<file path="src/rtl/p4_router_egress_demux_if.sv">
// p4_router_egress_demux_if: pipeline AXIS input, per-packet metadata,
// per-port AXIS egress and status for the egress demux.
interface p4_router_egress_demux_if #(
   parameter int NUM_PORTS = 11,
   parameter int EGR_SPEC_ID_WIDTH = 8,
   parameter int ING_PORT_ID_WIDTH = 8,
   parameter int DATA_BYTES = 8
);
   logic [8*DATA_BYTES-1:0] s_axis_tdata;
   logic [DATA_BYTES-1:0] s_axis_tkeep;
   logic s_axis_tlast;
   logic s_axis_tvalid;
   logic s_axis_tready;
   logic [EGR_SPEC_ID_WIDTH+ING_PORT_ID_WIDTH-1:0] user_metadata;
   logic user_metadata_valid;
   logic [NUM_PORTS*8*DATA_BYTES-1:0] m_axis_tdata;
   logic [NUM_PORTS*DATA_BYTES-1:0] m_axis_tkeep;
   logic [NUM_PORTS-1:0] m_axis_tlast;
   logic [NUM_PORTS-1:0] m_axis_tvalid;
   logic [NUM_PORTS-1:0] m_axis_tready;
   logic [ING_PORT_ID_WIDTH-1:0] m_ing_port_id;
   logic [31:0] drop_count;
   logic md_overflow;
   modport master (
      output s_axis_tdata, s_axis_tkeep, s_axis_tlast, s_axis_tvalid, user_metadata,
             user_metadata_valid, m_axis_tready,
      input  s_axis_tready, m_axis_tdata, m_axis_tkeep, m_axis_tlast, m_axis_tvalid,
             m_ing_port_id, drop_count, md_overflow
   );
   modport slave (
      input  s_axis_tdata, s_axis_tkeep, s_axis_tlast, s_axis_tvalid, user_metadata,
             user_metadata_valid, m_axis_tready,
      output s_axis_tready, m_axis_tdata, m_axis_tkeep, m_axis_tlast, m_axis_tvalid,
             m_ing_port_id, drop_count, md_overflow
   );
endinterface

</file>
<file path="src/rtl/p4_router_egress_demux.sv">
// p4_router_egress_demux: steers each pipeline packet to the egress port named by
// its metadata egr_spec_id; out-of-range specs are swallowed and counted.
module p4_router_egress_demux #(
   parameter int NUM_PORTS = 11,
   parameter int EGR_SPEC_ID_WIDTH = 8,
   parameter int ING_PORT_ID_WIDTH = 8,
   parameter int DATA_BYTES = 8,
   parameter int MD_FIFO_DEPTH = 4
) (
   input logic clk,
   input logic areset,
   p4_router_egress_demux_if.slave bus
);
   localparam int AW = $clog2(MD_FIFO_DEPTH);
   localparam int EW = EGR_SPEC_ID_WIDTH;
   localparam int MW = EGR_SPEC_ID_WIDTH + ING_PORT_ID_WIDTH;
   localparam int DW = 8 * DATA_BYTES;
   typedef enum logic [1:0] {IDLE, FWD, DROP} state_t;
   state_t state, state_nx;
   logic [MW-1:0] mem [MD_FIFO_DEPTH];
   logic [AW:0] wr_ptr, rd_ptr;
   logic [MW-1:0] head;
   logic [EW-1:0] sel;
   logic [ING_PORT_ID_WIDTH-1:0] ing_id;
   logic [31:0] drop_cnt;
   logic ovf, empty, full, push, pop, hs_last;
   logic [NUM_PORTS-1:0] hit;
   // extra pointer MSB distinguishes full from empty
   assign empty = wr_ptr == rd_ptr;
   assign full = (wr_ptr[AW] != rd_ptr[AW]) && (wr_ptr[AW-1:0] == rd_ptr[AW-1:0]);
   assign head = mem[rd_ptr[AW-1:0]];
   assign pop = (state == IDLE) && !empty;
   assign push = bus.user_metadata_valid && (!full || pop);
   assign hit = (state == FWD) ? NUM_PORTS'(1) << sel : '0;
   assign bus.s_axis_tready = (state == DROP) || |(hit & bus.m_axis_tready);
   assign hs_last = bus.s_axis_tvalid && bus.s_axis_tready && bus.s_axis_tlast;
   assign bus.m_axis_tvalid = hit & {NUM_PORTS{bus.s_axis_tvalid}};
   assign bus.m_axis_tlast = hit & {NUM_PORTS{bus.s_axis_tlast}};
   assign bus.m_ing_port_id = ing_id;
   assign bus.drop_count = drop_cnt;
   assign bus.md_overflow = ovf;
   for (genvar g = 0; g < NUM_PORTS; g++) begin : g_port
      assign bus.m_axis_tdata[g*DW +: DW] = hit[g] ? bus.s_axis_tdata : '0;
      assign bus.m_axis_tkeep[g*DATA_BYTES +: DATA_BYTES] = hit[g] ? bus.s_axis_tkeep : '0;
   end
   always_comb begin
      state_nx = state;
      if (state == IDLE)
         state_nx = empty ? IDLE : (int'(head[EW-1:0]) < NUM_PORTS ? FWD : DROP);
      else if (hs_last)
         state_nx = IDLE;
   end
   always_ff @(posedge clk or posedge areset)
      if (areset) begin
         state <= IDLE;
         wr_ptr <= '0;
         rd_ptr <= '0;
         sel <= '0;
         ing_id <= '0;
         drop_cnt <= '0;
         ovf <= 1'b0;
      end else begin
         state <= state_nx;
         if (push) wr_ptr <= wr_ptr + 1'b1;
         if (pop) begin
            rd_ptr <= rd_ptr + 1'b1;
            sel <= head[EW-1:0];
            ing_id <= head[MW-1:EW];
         end
         if (bus.user_metadata_valid && full && !pop) ovf <= 1'b1;
         if (state == DROP && hs_last && drop_cnt != '1) drop_cnt <= drop_cnt + 1'b1;
      end
   // a full push with a simultaneous pop reuses the slot being read this cycle
   always_ff @(posedge clk)
      if (push) mem[wr_ptr[AW-1:0]] <= bus.user_metadata;
endmodule

</file>
<file path="src/flat_wrapper.sv">
// flat-port wrapper written by rule: the top's interface ports become plain ports
module p4_router_egress_demux_flat 
#(
   parameter int NUM_PORTS = 11,
   parameter int EGR_SPEC_ID_WIDTH = 8,
   parameter int ING_PORT_ID_WIDTH = 8,
   parameter int DATA_BYTES = 8,
   parameter int MD_FIFO_DEPTH = 4
)
  (clk, areset, bus_s_axis_tdata, bus_s_axis_tkeep, bus_s_axis_tlast, bus_s_axis_tvalid, bus_user_metadata, bus_user_metadata_valid, bus_m_axis_tready, bus_s_axis_tready, bus_m_axis_tdata, bus_m_axis_tkeep, bus_m_axis_tlast, bus_m_axis_tvalid, bus_m_ing_port_id, bus_drop_count, bus_md_overflow);
  p4_router_egress_demux_if #(.NUM_PORTS(NUM_PORTS), .EGR_SPEC_ID_WIDTH(EGR_SPEC_ID_WIDTH), .ING_PORT_ID_WIDTH(ING_PORT_ID_WIDTH), .DATA_BYTES(DATA_BYTES)) bus_i ();
  input logic clk;
  input logic areset;
  input wire logic [$bits(bus_i.s_axis_tdata)-1:0] bus_s_axis_tdata;
  input wire logic [$bits(bus_i.s_axis_tkeep)-1:0] bus_s_axis_tkeep;
  input wire logic [$bits(bus_i.s_axis_tlast)-1:0] bus_s_axis_tlast;
  input wire logic [$bits(bus_i.s_axis_tvalid)-1:0] bus_s_axis_tvalid;
  input wire logic [$bits(bus_i.user_metadata)-1:0] bus_user_metadata;
  input wire logic [$bits(bus_i.user_metadata_valid)-1:0] bus_user_metadata_valid;
  input wire logic [$bits(bus_i.m_axis_tready)-1:0] bus_m_axis_tready;
  output wire logic [$bits(bus_i.s_axis_tready)-1:0] bus_s_axis_tready;
  output wire logic [$bits(bus_i.m_axis_tdata)-1:0] bus_m_axis_tdata;
  output wire logic [$bits(bus_i.m_axis_tkeep)-1:0] bus_m_axis_tkeep;
  output wire logic [$bits(bus_i.m_axis_tlast)-1:0] bus_m_axis_tlast;
  output wire logic [$bits(bus_i.m_axis_tvalid)-1:0] bus_m_axis_tvalid;
  output wire logic [$bits(bus_i.m_ing_port_id)-1:0] bus_m_ing_port_id;
  output wire logic [$bits(bus_i.drop_count)-1:0] bus_drop_count;
  output wire logic [$bits(bus_i.md_overflow)-1:0] bus_md_overflow;
  assign bus_i.s_axis_tdata = bus_s_axis_tdata;
  assign bus_i.s_axis_tkeep = bus_s_axis_tkeep;
  assign bus_i.s_axis_tlast = bus_s_axis_tlast;
  assign bus_i.s_axis_tvalid = bus_s_axis_tvalid;
  assign bus_i.user_metadata = bus_user_metadata;
  assign bus_i.user_metadata_valid = bus_user_metadata_valid;
  assign bus_i.m_axis_tready = bus_m_axis_tready;
  assign bus_s_axis_tready = bus_i.s_axis_tready;
  assign bus_m_axis_tdata = bus_i.m_axis_tdata;
  assign bus_m_axis_tkeep = bus_i.m_axis_tkeep;
  assign bus_m_axis_tlast = bus_i.m_axis_tlast;
  assign bus_m_axis_tvalid = bus_i.m_axis_tvalid;
  assign bus_m_ing_port_id = bus_i.m_ing_port_id;
  assign bus_drop_count = bus_i.drop_count;
  assign bus_md_overflow = bus_i.md_overflow;
  p4_router_egress_demux #(.NUM_PORTS(NUM_PORTS), .EGR_SPEC_ID_WIDTH(EGR_SPEC_ID_WIDTH), .ING_PORT_ID_WIDTH(ING_PORT_ID_WIDTH), .DATA_BYTES(DATA_BYTES), .MD_FIFO_DEPTH(MD_FIFO_DEPTH)) u_core (.clk(clk), .areset(areset), .bus(bus_i));
endmodule
</file>
<file path="config.mk">
export PLATFORM = ihp-sg13g2
export DESIGN_NAME = p4_router_egress_demux_flat
export DESIGN_NICKNAME = d
export VERILOG_FILES = /design/src/rtl/p4_router_egress_demux_if.sv /design/src/rtl/p4_router_egress_demux.sv /design/src/flat_wrapper.sv
export SDC_FILE = /design/constraint.sdc
export NUM_CORES = 1
export LEC_CHECK = 0
export BUFFER_PORTS_ARGS = -buffer_cell sg13g2_buf_1
export CORE_AREA = 20 20 306 309
export DETAILED_ROUTE_END_ITERATION = 7
export DIE_AREA = 0 0 326 329
export GPL_TIMING_DRIVEN = 1
export SETUP_SLACK_MARGIN = 0.5
export SLEW_MARGIN = 15
export SYNTH_ARGS = -nofsm -noshare
export SYNTH_HDL_FRONTEND = slang
export SYNTH_SLANG_ARGS = --single-unit
</file>
<file path="constraint.sdc">
create_clock -name clk -period 1.7 [get_ports clk]
set_input_delay 0.34 -clock clk [delete_from_list [all_inputs] [get_ports clk]]
set_output_delay 0.34 -clock clk [all_outputs]
set_load 0.01 [all_outputs]
</file>
[Word-level counts from Yosys, hierarchy flattened]
Memories as Yosys holds them, arrays and structs flattened.
Index checks and enable logic that the tools add are counted.
W data, S select, Z words.
Word-level totals
  flip-flop bits (word level): 57
  memory bits (writable): 64
  input bits: 104
  memories: 1
Memory list
  u_core.mem: words 4, bits a word 16, read ports 1, clocked after Yosys merged registers in 0, write ports 1, line p4_router_egress_demux.sv:20  | logic [MW-1:0] mem [MD_FIFO_DEPTH];
Cells by class
  $add $sub $neg: 3
  order comparisons: 1
  eq/ne operators: 6
  shift-type cells: 1
  multiplexer cells: 29
  bitwise gates (word level): 3
  reductions and logical operators: 17
Operator list (number)
  $mux W64: 11
  $mux W8: 11
  $and A11 B11 Y11: 3
  $add A32 B1 Y32 const B: 1
  $ne A32 B32 Y1 const B: 1
  $mux W11: 1
  $reduce_or A11 Y1: 1
  $shl A1 B8 Y11 const A: 1
  $logic_and A1 B1 Y1: 9
  $lt A8 B4 Y1 const B: 1
  $mux W2: 4
  $add A3 B1 Y3 const B: 2
  $eq A3 B3 Y1: 1
  $logic_not A1 Y1: 3
  $eq A2 B1 Y1 const B: 1
  $eq A2 B2 Y1: 1
  $eq A2 B2 Y1 const B: 1
  $logic_not A2 Y1: 1
  $logic_or A1 B1 Y1: 2
  $mux W1: 2
  $reduce_bool A2 Y1: 1
  $ne A1 B1 Y1: 1

[Depth between registers and ports, before layout]
Gate-level depths: netlist (run 1).
  depth in word-level cells: 9
  depth in mapped cells: 9

[Worst setup path before layout (run 1)]
Ideal clock, no wire load.
  kind: register to output
  start: reg u_core.sel[1]
  end: out bus_m_axis_tdata[100]
  arrival: 1042 ps
  data required time: 1360 ps
  path slack: 318 ps
  stages on the path, launching flop included: 8
  path buffers: 3
  cells stage by stage: dfrbpq_1 -> buf_4 -> nor4_1 -> nand2_2 -> nor2_2 -> buf_4 -> buf_4 -> and2_1
Between the ends
  word-level cells in the longest chain between the ends: 3
RTL lines
  start, declared: line p4_router_egress_demux.sv:23  | logic [EW-1:0] sel;
  start signal, assigned: line p4_router_egress_demux.sv:67  | sel <= head[EW-1:0];
  $shl A1 B8 Y11: line p4_router_egress_demux.sv:34  | assign hit = (state == FWD) ? NUM_PORTS'(1) << sel : '0;
  $mux W11: line p4_router_egress_demux.sv:34
  $mux W64: line p4_router_egress_demux.sv:43  | assign bus.m_axis_tdata[g*DW +: DW] = hit[g] ? bus.s_axis_tdata : '0;
  end, declared: line flat_wrapper.sv:22  | output wire logic [$bits(bus_i.m_axis_tdata)-1:0] bus_m_axis_tdata;
No other way between the ends.

[Final worst setup path (run 1)]
  start: reg u_core.sel[4]
  end: out bus_m_axis_tkeep[40]
Between the ends
  word-level cells in the longest chain between the ends: 3
RTL lines
  $shl A1 B8 Y11: line p4_router_egress_demux.sv:34
  $mux W11: line p4_router_egress_demux.sv:34
  $mux W8: line p4_router_egress_demux.sv:44  | assign bus.m_axis_tkeep[g*DATA_BYTES +: DATA_BYTES] = hit[g] ? bus.s_axis_tkeep : '0;
  end, declared: line flat_wrapper.sv:23  | output wire logic [$bits(bus_i.m_axis_tkeep)-1:0] bus_m_axis_tkeep;
No other way between the ends.

==> results of run 1 <==
-- cells in the final DEF, fill, tap and decap left out, drive strengths merged, types with 16 or more instances in the layout --
master,netlist,layout
xnor2,24,24
dfrbpq,121,121
mux4,16,16
and2,818,818
buf,191,1379
tiehi,1,64
nor2,23,23
inv,11,18
nand3,18,18
nand2,21,21
mux2,82,82
-- power groups by stage --
stage	Clock, uW	Combinational (uW)	Sequential (uW)
after floorplan	0	2380	5790
after global placement	0	3060	5920
after detailed placement	0	3080	5940
after CTS	5600	3210	5930
after global routing	5750	3530	6020
final	5580	3300	5920
-- flip-flops by register name (all words and copies together), names as in the netlist --
| signal | flops |
|---|---|
| u_core.wr_ptr | 3 |
| u_core.bus.drop_count | 32 |
| u_core.sel | 8 |
| u_core.mem | 64 |
| u_core.state | 2 |
| u_core.rd_ptr | 3 |
| u_core.bus.md_overflow | 1 |
| u_core.bus.m_ing_port_id | 8 |
-- what timing repair did --
item	CTS	global route
hold endpoints to repair	0	0
hold buffers	0	0
pin swaps	17	23
endpoints found under the setup margin	929	933
gates resized for setup	732	308
setup buffers	61	23
-- logic make-up (layout without fill, tap and decap cells) --
logic type | Yosys count | after routing | share of synthesized area [%]
other | 1 | 69 | 0.0378
multiplexers | 98 | 98 | 10.9
AO/OA/AOI/OAI | 22 | 22 | 1.22
flip-flops | 121 | 121 | 30.8
AND/OR/NAND/NOR | 930 | 930 | 44.5
buffers and inverters | 202 | 1397 | 9.87
XOR/XNOR | 35 | 35 | 2.64
-- per-layer routing --
layer	part of all wire [%]	vias to the layer above	track usage (%)
Metal1	-	6901	-
Metal2	45	7578	28.5
Metal3	47	895	21.2
Metal4	7.7	62	1.49
Metal5	0.49	-	0.0918
-- metrics by stage --
stage	worst slack (ps)	setup TNS, ps	util (%)	hold WS, ps	cell area, um2
after floorplan	394	0	-	264	21500
after global placement	47.9	0	34.2	274	27700
after detailed placement	28.8	0	34.2	279	27700
after CTS	-153	-53390	42.3	247	34300
after global routing	-243	-131330	44.6	244	36100
final	-109	-20380	44.6	271	36100
-- final timing paths --
check	from	to	slack (ps)	cells after the start
max	u_core.sel[4]	bus_m_axis_tkeep[40]	-110	9
min	bus_user_metadata_valid	u_core.bus.md_overflow	270	2
max reg2reg	u_core.state[0]	u_core.mem[1][13]	120	8
min reg2reg	u_core.bus.md_overflow	u_core.bus.md_overflow	280	1
max in group asynchronous	areset	u_core.bus.drop_count[12]	940	4
min in group asynchronous	areset	u_core.bus.drop_count[28]	330	2
-- final cells by class --
| class | instances | area (um2) |
|---|---|---|
| timing repair buffer | 1326 | 15900 |
| antenna | 5 | 27.2 |
| clock inverter | 7 | 38.1 |
| inverter | 11 | 61.7 |
| clock buffer | 53 | 2250 |
| fill | 4760 | 44800 |
| multi-input combinational | 1085 | 11500 |
| sequential | 121 | 5960 |
| tie | 64 | 464 |
==> run_results.csv, run 1 <==
group,metric,value,unit
global_route,grt_max_degree,17,
synthesis,synth_top_flop_cell,"dfrbpq_1",
global_route,overflow,0,
pwr,p_switching,3320,uW
drt,firstDrtPassIters,5,
cells_and_area,fin_cells,2672,
global_route,grt_usage,12.6,%
synthesis,ys_types,37,
pwr,power_frac_comb,22.3,%
outcome,violations,"max-fanout violations, negative setup slack",
setup_path,crit_type,"register to output port",
clocking,cts-root-buf,"buf_16",
timing,post-route-min-period,1810,ps
timing,fin_ws,-109,ps
min_path,hp-class,"input pin to register",
synthesis,yosysWarnings,1,
synthesis,synthCells,1409,
floorplanning,io_pins,960,
drt,drc,0,
clocking,htreeDepth,5,
clocking,cts.clk_slew.worst_paths,20,ps
drt,wl_metal4,8.58,mm
cells_and_area,nets,2762,
clocking,numCtsBuffers,49,
synthesis,synth_most_common_cell,"and2_1",
floorplanning,row_count,75,
cells_and_area,layout-drive-gt1-share,35.3,%
timing,fmax,553,MHz
drt,via_count,15400,
clocking,clkLatencyLatePin,290,ps
setup_path,crit_path_start_kind,"register",
setup_path,crit_path_cell_trace,"nor3_2 > nand3_1 > buf_4 > nor2_2 > buf_8 > buf_16 > buf_1 > and2_1 > buf_2",
synthesis,synth_area_leaders,"and2_1 (39%), dfrbpq_1 (31%), mux2_1 (7.7%)",
clocking,numClockSinks,121,
clocking,ctsLongestPathBuffers,3,
pwr,intPower,11500,uW
setup_path,max_stage_delay,180,ps
placement,portBuffers,959,
floorplanning,die_y,329,um
pwr,swShare,22.4,%
placement,dp_cells,2523,
timing,post-route-period-util,106,%
pwr,total_power,14800,uW
global_route,grt_pass1_wl,144,mm
synthesis,synthTopCellsByCount,"and2_1 (818), dfrbpq_1 (121), buf_1 (93), mux2_1 (82), buf_2 (58)",
synthesis,synth_seq_area_share,30.8,%
drt,metal2_length,50.2,mm
floorplanning,start_util,23.7,%
pwr,ir_drop,0.00892,V
floorplanning,die_w,326,um
synthesis,syn_area_per_cell,13.6,um2
synthesis,syn-cell-area,19200,um2
setup_path,critPathMaxFanout,8,
placement,hpwl,92.6,mm
floorplanning,n_tap_cell,0,
flow_run,cap_viol_max_count,0,
timing,drv_fanout,1,
drt,wl_per_cell,41.7,um
pwr,clkPwrFrac,37.7,%
cells_and_area,areaGrowthSynthToFinish,88.0,%
timing,slew_violations,0,
setup_path,worst_path_max_delay_cell,"dfrbpq_2",
setup_path,arrival,1470,ps
setup_path,path_delay_family,"buffers and inverters",
setup_path,crit_buf_inv,5,
outcome,status,"complete, but fails checks",
global_route,antenna_found_initial,17,
setup_path,endpoint_kind,"output port",
synthesis,yosys.area.top_type,"and2_1",
placement,gp_congestion,0.752,
synthesis,synth_top_area_share,38.6,%
floorplanning,dieArea,107000,um2
timing,finalHoldViolations,0,
drt,vias_per_cell,5.78,
floorplanning,core_area,81000,um2
clocking,cts_tree,"done",
pwr,power.leakage,3.24,uW
pwr,seqPwrFrac,40.0,%
timing,rsz0062_at_grt,"true",
synthesis,synth_seq_cells,121,
drt,drtAntennaViolNets,0,
drt,metal3_length,52.2,mm
pwr,power_density,410,nW/um2
drt,wl,112,mm
timing,setup_viol,600,
global_route,grt_pass1_vias,14100,
setup_path,crit_required,1360,ps
drt,drt_first_iter_violations,1357,
timing,fin_worst_skew,17.1,ps
timing,relSlewSlack,84.3,%
timing,tightest_slew,392,ps
No activity file was read; power rests on OpenSTA's default activity.
==> run 2: changes to the inputs <==
- CELL_PAD_IN_SITES_DETAIL_PLACEMENT: not set -> 1
- CELL_PAD_IN_SITES_GLOBAL_PLACEMENT: not set -> 2
- CORE_AREA: 20 20 306 309 -> not set
- CORE_ASPECT_RATIO: not set -> 1.1
- CORE_MARGIN: not set -> 20
- CORE_UTILIZATION: not set -> 23
- DIE_AREA: 0 0 326 329 -> not set
- PLACE_DENSITY_LB_ADDON: not set -> 0.1
- clock period: 1.7 -> 2 ns (I/O delays scaled with it)
==> run_results.csv, run 2 (synthesized netlist as in run 1, its figures left out) <==
group,metric,value,unit
min_path,hp-class,"register to register",
clocking,cts.clk_slew.worst_paths,20,ps
global_route,grt_max_degree,17,
clocking,ctsLongestPathBuffers,3,
setup_path,crit_required,1600,ps
clocking,cts_tree,"done",
floorplanning,start_util,23.4,%
drt,wl_metal4,4.75,mm
timing,relSlewSlack,81.7,%
placement,dp_cells,2507,
placement,portBuffers,959,
timing,setup_viol,0,
floorplanning,dieArea,108000,um2
clocking,cts-root-buf,"buf_16",
setup_path,crit_path_cell_trace,"nor4_2 > nand2b_2 > buf_1 > nor2_2 > buf_8 > buf_16 > buf_16 > and2_1 > buf_8",
floorplanning,io_pins,960,
outcome,violations,"max-fanout violations",
cells_and_area,final_common_cell,"and2_1",
drt,wl_per_cell,49.7,um
drt,vias_per_cell,5.72,
drt,drtAntennaViolNets,0,
timing,post-route-min-period,1900,ps
setup_path,crit_path_start_kind,"register",
global_route,antenna_found_initial,2,
drt,metal2_length,62.4,mm
setup_path,cp-startpoint,"u_core.sel[5]",
floorplanning,n_tap_cell,0,
flow_run,cap_viol_max_count,0,
pwr,total_power,12500,uW
timing,tightest_slew,459,ps
outcome,status,"complete, but fails checks",
timing,drv_fanout,1,
floorplanning,die_w,316,um
global_route,overflow,0,
global_route,grt_pass1_wl,166,mm
floorplanning,die_y,343,um
timing,post-route-period-util,95.0,%
setup_path,max_stage_delay,200,ps
cells_and_area,areaGrowthSynthToFinish,91.4,%
timing,slew_violations,0,
setup_path,critPathMaxFanout,7,
setup_path,worst_path_max_delay_cell,"nor4_2",
cells_and_area,layout-drive-gt1-share,29.5,%
timing,fmax,526,MHz
cells_and_area,fin_cells,2640,
clocking,htreeDepth,5,
timing,finalHoldViolations,0,
min_path,hold_start,"u_core.rd_ptr[2]",
timing,rsz0062_at_grt,"true",
timing,fin_worst_skew,11.0,ps
clocking,clkLatencyLatePin,290,ps
floorplanning,core_area,82100,um2
clocking,numClockSinks,121,
clocking,numCtsBuffers,49,
global_route,grt_usage,14.9,%
timing,fin_ws,99.0,ps
drt,wl,131,mm
pwr,power_density,340,nW/um2
setup_path,worst_r2r_startpoint,"u_core.state[1]",
placement,dpl_worst_slack,34.8,ps
floorplanning,row_count,79,
placement,gp_congestion,0.651,
timing,hold_ws,284,ps
global_route,grt_pass1_vias,14700,
pwr,ir_drop,0.00634,V
cells_and_area,layout_common_cells,"and2_1 (812), buf_1 (615), buf_2 (394), buf_8 (180), buf_16 (137)",
drt,drt_first_iter_violations,990,
setup_path,path_delay_family,"buffers and inverters",
setup_path,arrival,1500,ps
drt,drc,0,
placement,hpwl,114,mm
drt,via_count,15100,
drt,metal3_length,62.9,mm
cells_and_area,nets,2737,
cells_and_area,largest_reg_flops,64,
setup_path,crit_buf_inv,5,
setup_path,crit_type,"register to output port",
pwr,power.leakage,3.03,uW
drt,firstDrtPassIters,5,
setup_path,endpoint_kind,"output port",
-- run 2: changes by cell type in the layout (fill, tap and decap cells not counted), sizes merged --
cell	change
antennanp	-3
buf	-29
-- run 2: per-layer routing --
layer	share of wire [%]	track usage [%]	vias up
Metal1	-	-	6823
Metal2	47	33.5	7807
Metal3	48	25.3	438
Metal4	3.6	0.927	39
Metal5	0.96	0.445	-
-- run 2: layout make-up --
class | instances | area [um2]
clock inverters | 7 | 38.1
repair buffers | 1301 | 16600
multi-input cells | 1085 | 11400
tie cells | 64 | 464
clock buffers | 49 | 2220
flip-flops and latches | 121 | 5940
inverters | 11 | 61.7
fillers | 5795 | 45300
diodes | 2 | 10.9
-- run 2: per-stage QoR --
stage / area, um2 / TNS (ps) / util [%]
floorplan: 19700 / 0 / -
global placement: 27300 / -3.98 / 33.2
detailed placement: 27300 / 0 / 33.2
CTS: 33900 / 0 / 41.3
global route: 36800 / 0 / 44.8
finish: 36800 / 0 / 44.8
-- run 2: what timing repair did --
action,4_1_cts,5_1_grt
setup buffers,49,26
endpoints found under the setup margin,858,889
hold buffers,0,0
pin swaps,18,13
resized for setup,691,369
-- run 2: final timing paths --
path / end / slack (ps) / depth (start not counted)
max: bus_m_axis_tdata[263] / 100 / 9
min: u_core.rd_ptr[2] / 280 / 1
max reg2reg: u_core.bus.drop_count[7] / 390 / 6
min reg2reg: u_core.rd_ptr[2] / 280 / 1
max in group asynchronous: u_core.rd_ptr[1] / 1050 / 4
min in group asynchronous: u_core.bus.drop_count[19] / 370 / 2
-- run 2: where the power goes --
part           internal [uW]  total (uW)  switching [uW]
registers               4640        5030             392
logic                   1520        2790            1280
clock network           3550        4700            1140
==> run 3: changes to the inputs <==
- CTS_BUF_LIST: not set -> sg13g2_buf_4 sg13g2_buf_8
- HOLD_SLACK_MARGIN: not set -> 0.1
==> run_results.csv, run 3 (synthesized netlist as in run 1, its figures left out) <==
group,metric,value,unit
outcome,status,"complete, but fails checks",
outcome,violations,"max-fanout violations",
min_path,hp-class,"register to register",
pwr,power_density,278,nW/um2
global_route,grt_pass1_wl,165,mm
setup_path,critPathMaxFanout,7,
setup_path,crit_type,"register to output port",
setup_path,endpoint_kind,"output port",
clocking,ctsLongestPathBuffers,3,
timing,tightest_slew,454,ps
cells_and_area,nets,2737,
timing,drv_fanout,1,
timing,post-route-period-util,97.5,%
flow_run,cap_viol_max_count,0,
pwr,ir_drop,0.00997,V
placement,hpwl,114,mm
drt,wl,132,mm
floorplanning,die_y,343,um
floorplanning,n_tap_cell,0,
timing,slew_violations,0,
global_route,antenna_found_initial,2,
cells_and_area,areaGrowthSynthToFinish,96.0,%
pwr,clkPwrFrac,25.1,%
cells_and_area,largest_reg_flops,64,
clocking,cts_tree,"done",
timing,fmax,513,MHz
cells_and_area,final_core_util,45.9,%
clocking,cts_hold_buf,0,
clocking,numClockSinks,121,
timing,post-route-min-period,1950,ps
clocking,cts-root-buf,"buf_8",
global_route,overflow,0,
pwr,swShare,23.7,%
clocking,clkLatencyLatePin,310,ps
timing,setup_viol,0,
setup_path,crit_required,1600,ps
floorplanning,io_pins,960,
pwr,p_switching,2480,uW
clocking,numCtsBuffers,49,
cells_and_area,final_common_cell,"and2_1",
global_route,grt_max_degree,17,
drt,drt_first_iter_violations,1029,
placement,portBuffers,959,
clocking,cts.clk_slew.worst_paths,20,ps
pwr,seqPwrFrac,48.1,%
timing,fin_worst_skew,6.85,ps
floorplanning,start_util,23.4,%
setup_path,cp-startpoint,"u_core.sel[4]",
clocking,htreeDepth,5,
cells_and_area,multiInputGateArea,11400,um2
pwr,power.leakage,3.02,uW
global_route,grt_pass1_vias,14600,
pwr,total_power,10500,uW
global_route,grt_usage,14.8,%
drt,via_count,15000,
cells_and_area,layout_common_cells,"and2_1 (808), buf_1 (526), buf_2 (413), buf_8 (287), buf_16 (116)",
cells_and_area,layout-drive-gt1-share,33.0,%
setup_path,worst_r2r_startpoint,"u_core.state[1]",
min_path,hold_start,"u_core.rd_ptr[2]",
cells_and_area,seq_area,5940,um2
setup_path,arrival,1550,ps
drt,vias_per_cell,5.70,
placement,gp_congestion,0.651,
drt,drc,0,
drt,wl_per_cell,50.0,um
drt,firstDrtPassIters,4,
floorplanning,core_area,82100,um2
timing,rsz0062_at_grt,"true",
timing,finalHoldViolations,0,
floorplanning,dieArea,108000,um2
drt,drtAntennaViolNets,0,
timing,relSlewSlack,81.9,%
floorplanning,row_count,79,
cells_and_area,fillers,5746,
floorplanning,die_w,316,um
setup_path,crit_path_start_kind,"register",
pwr,intPower,7970,uW
pwr,power_frac_comb,26.8,%
-- run 3: timing repair --
| action | 4_1_cts | 5_1_grt |
|---|---|---|
| pin swaps | 20 | 14 |
| setup buffers | 49 | 26 |
| resized for setup | 707 | 587 |
| endpoints found under the setup margin | 858 | 889 |
-- run 3: cell type report --
type / instances / share of cell area [%]
Sequential cell: 121 / 15.8
Clock inverter: 7 / 0.101
Multi-Input combinational cell: 1085 / 30.4
Tie cell: 64 / 1.23
Antenna cell: 2 / 0.0289
Timing Repair Buffer: 1301 / 49.3
Clock buffer: 49 / 3.07
Inverter: 11 / 0.164
-- run 3: worst paths after layout --
check | endpoint | slack, ps | depth (start not counted)
max | bus_m_axis_tdata[656] | 50 | 11
min | u_core.rd_ptr[2] | 290 | 1
max reg2reg | u_core.bus.drop_count[7] | 450 | 6
min reg2reg | u_core.rd_ptr[2] | 290 | 1
max in group asynchronous | u_core.rd_ptr[1] | 1070 | 4
min in group asynchronous | u_core.bus.drop_count[19] | 350 | 2
-- run 3: power by group through the flow --
stage | Clock (uW) | Combinational (uW) | Sequential, uW
floorplan | 0 | 2000 | 4910
global placement | 0 | 2650 | 5010
detailed placement | 0 | 2670 | 5040
CTS | 2660 | 2770 | 5040
global route | 2780 | 3050 | 5120
finish | 2630 | 2810 | 5030
-- run 3: per-stage QoR --
stage               TNS, ps  hold slack (ps)  cell area (um2)  worst slack (ps)  cells
CTS                       0              287            33000               112   2612
global placement      -3.98              276            27300             -2.64   2507
floorplan                 0              264            19700               558   1472
global route          -1590              285            37700             -47.7   2640
finish                    0              287            37700              49.9   2640
detailed placement        0              277            27300              34.8   2507
-- run 3: per-layer routing --
metal   GRT usage (%)  wire length, um  up-vias
Metal5          0.471             1240        -
Metal4          0.974             5490       38
Metal3           25.2            62500      459
Metal2           33.2            62900     7706
Metal1              -                -     6834
-- run 3: worst max-delay path, stage by stage, from the launching register on --
cell	delay [ps]
dfrbpq_2	190
nor2_1	100
nand3_1	130
buf_4	130
buf_8	80
nor2_2	90
buf_8	130
buf_16	80
buf_16	70
buf_16	60
and2_1	90
buf_2	100
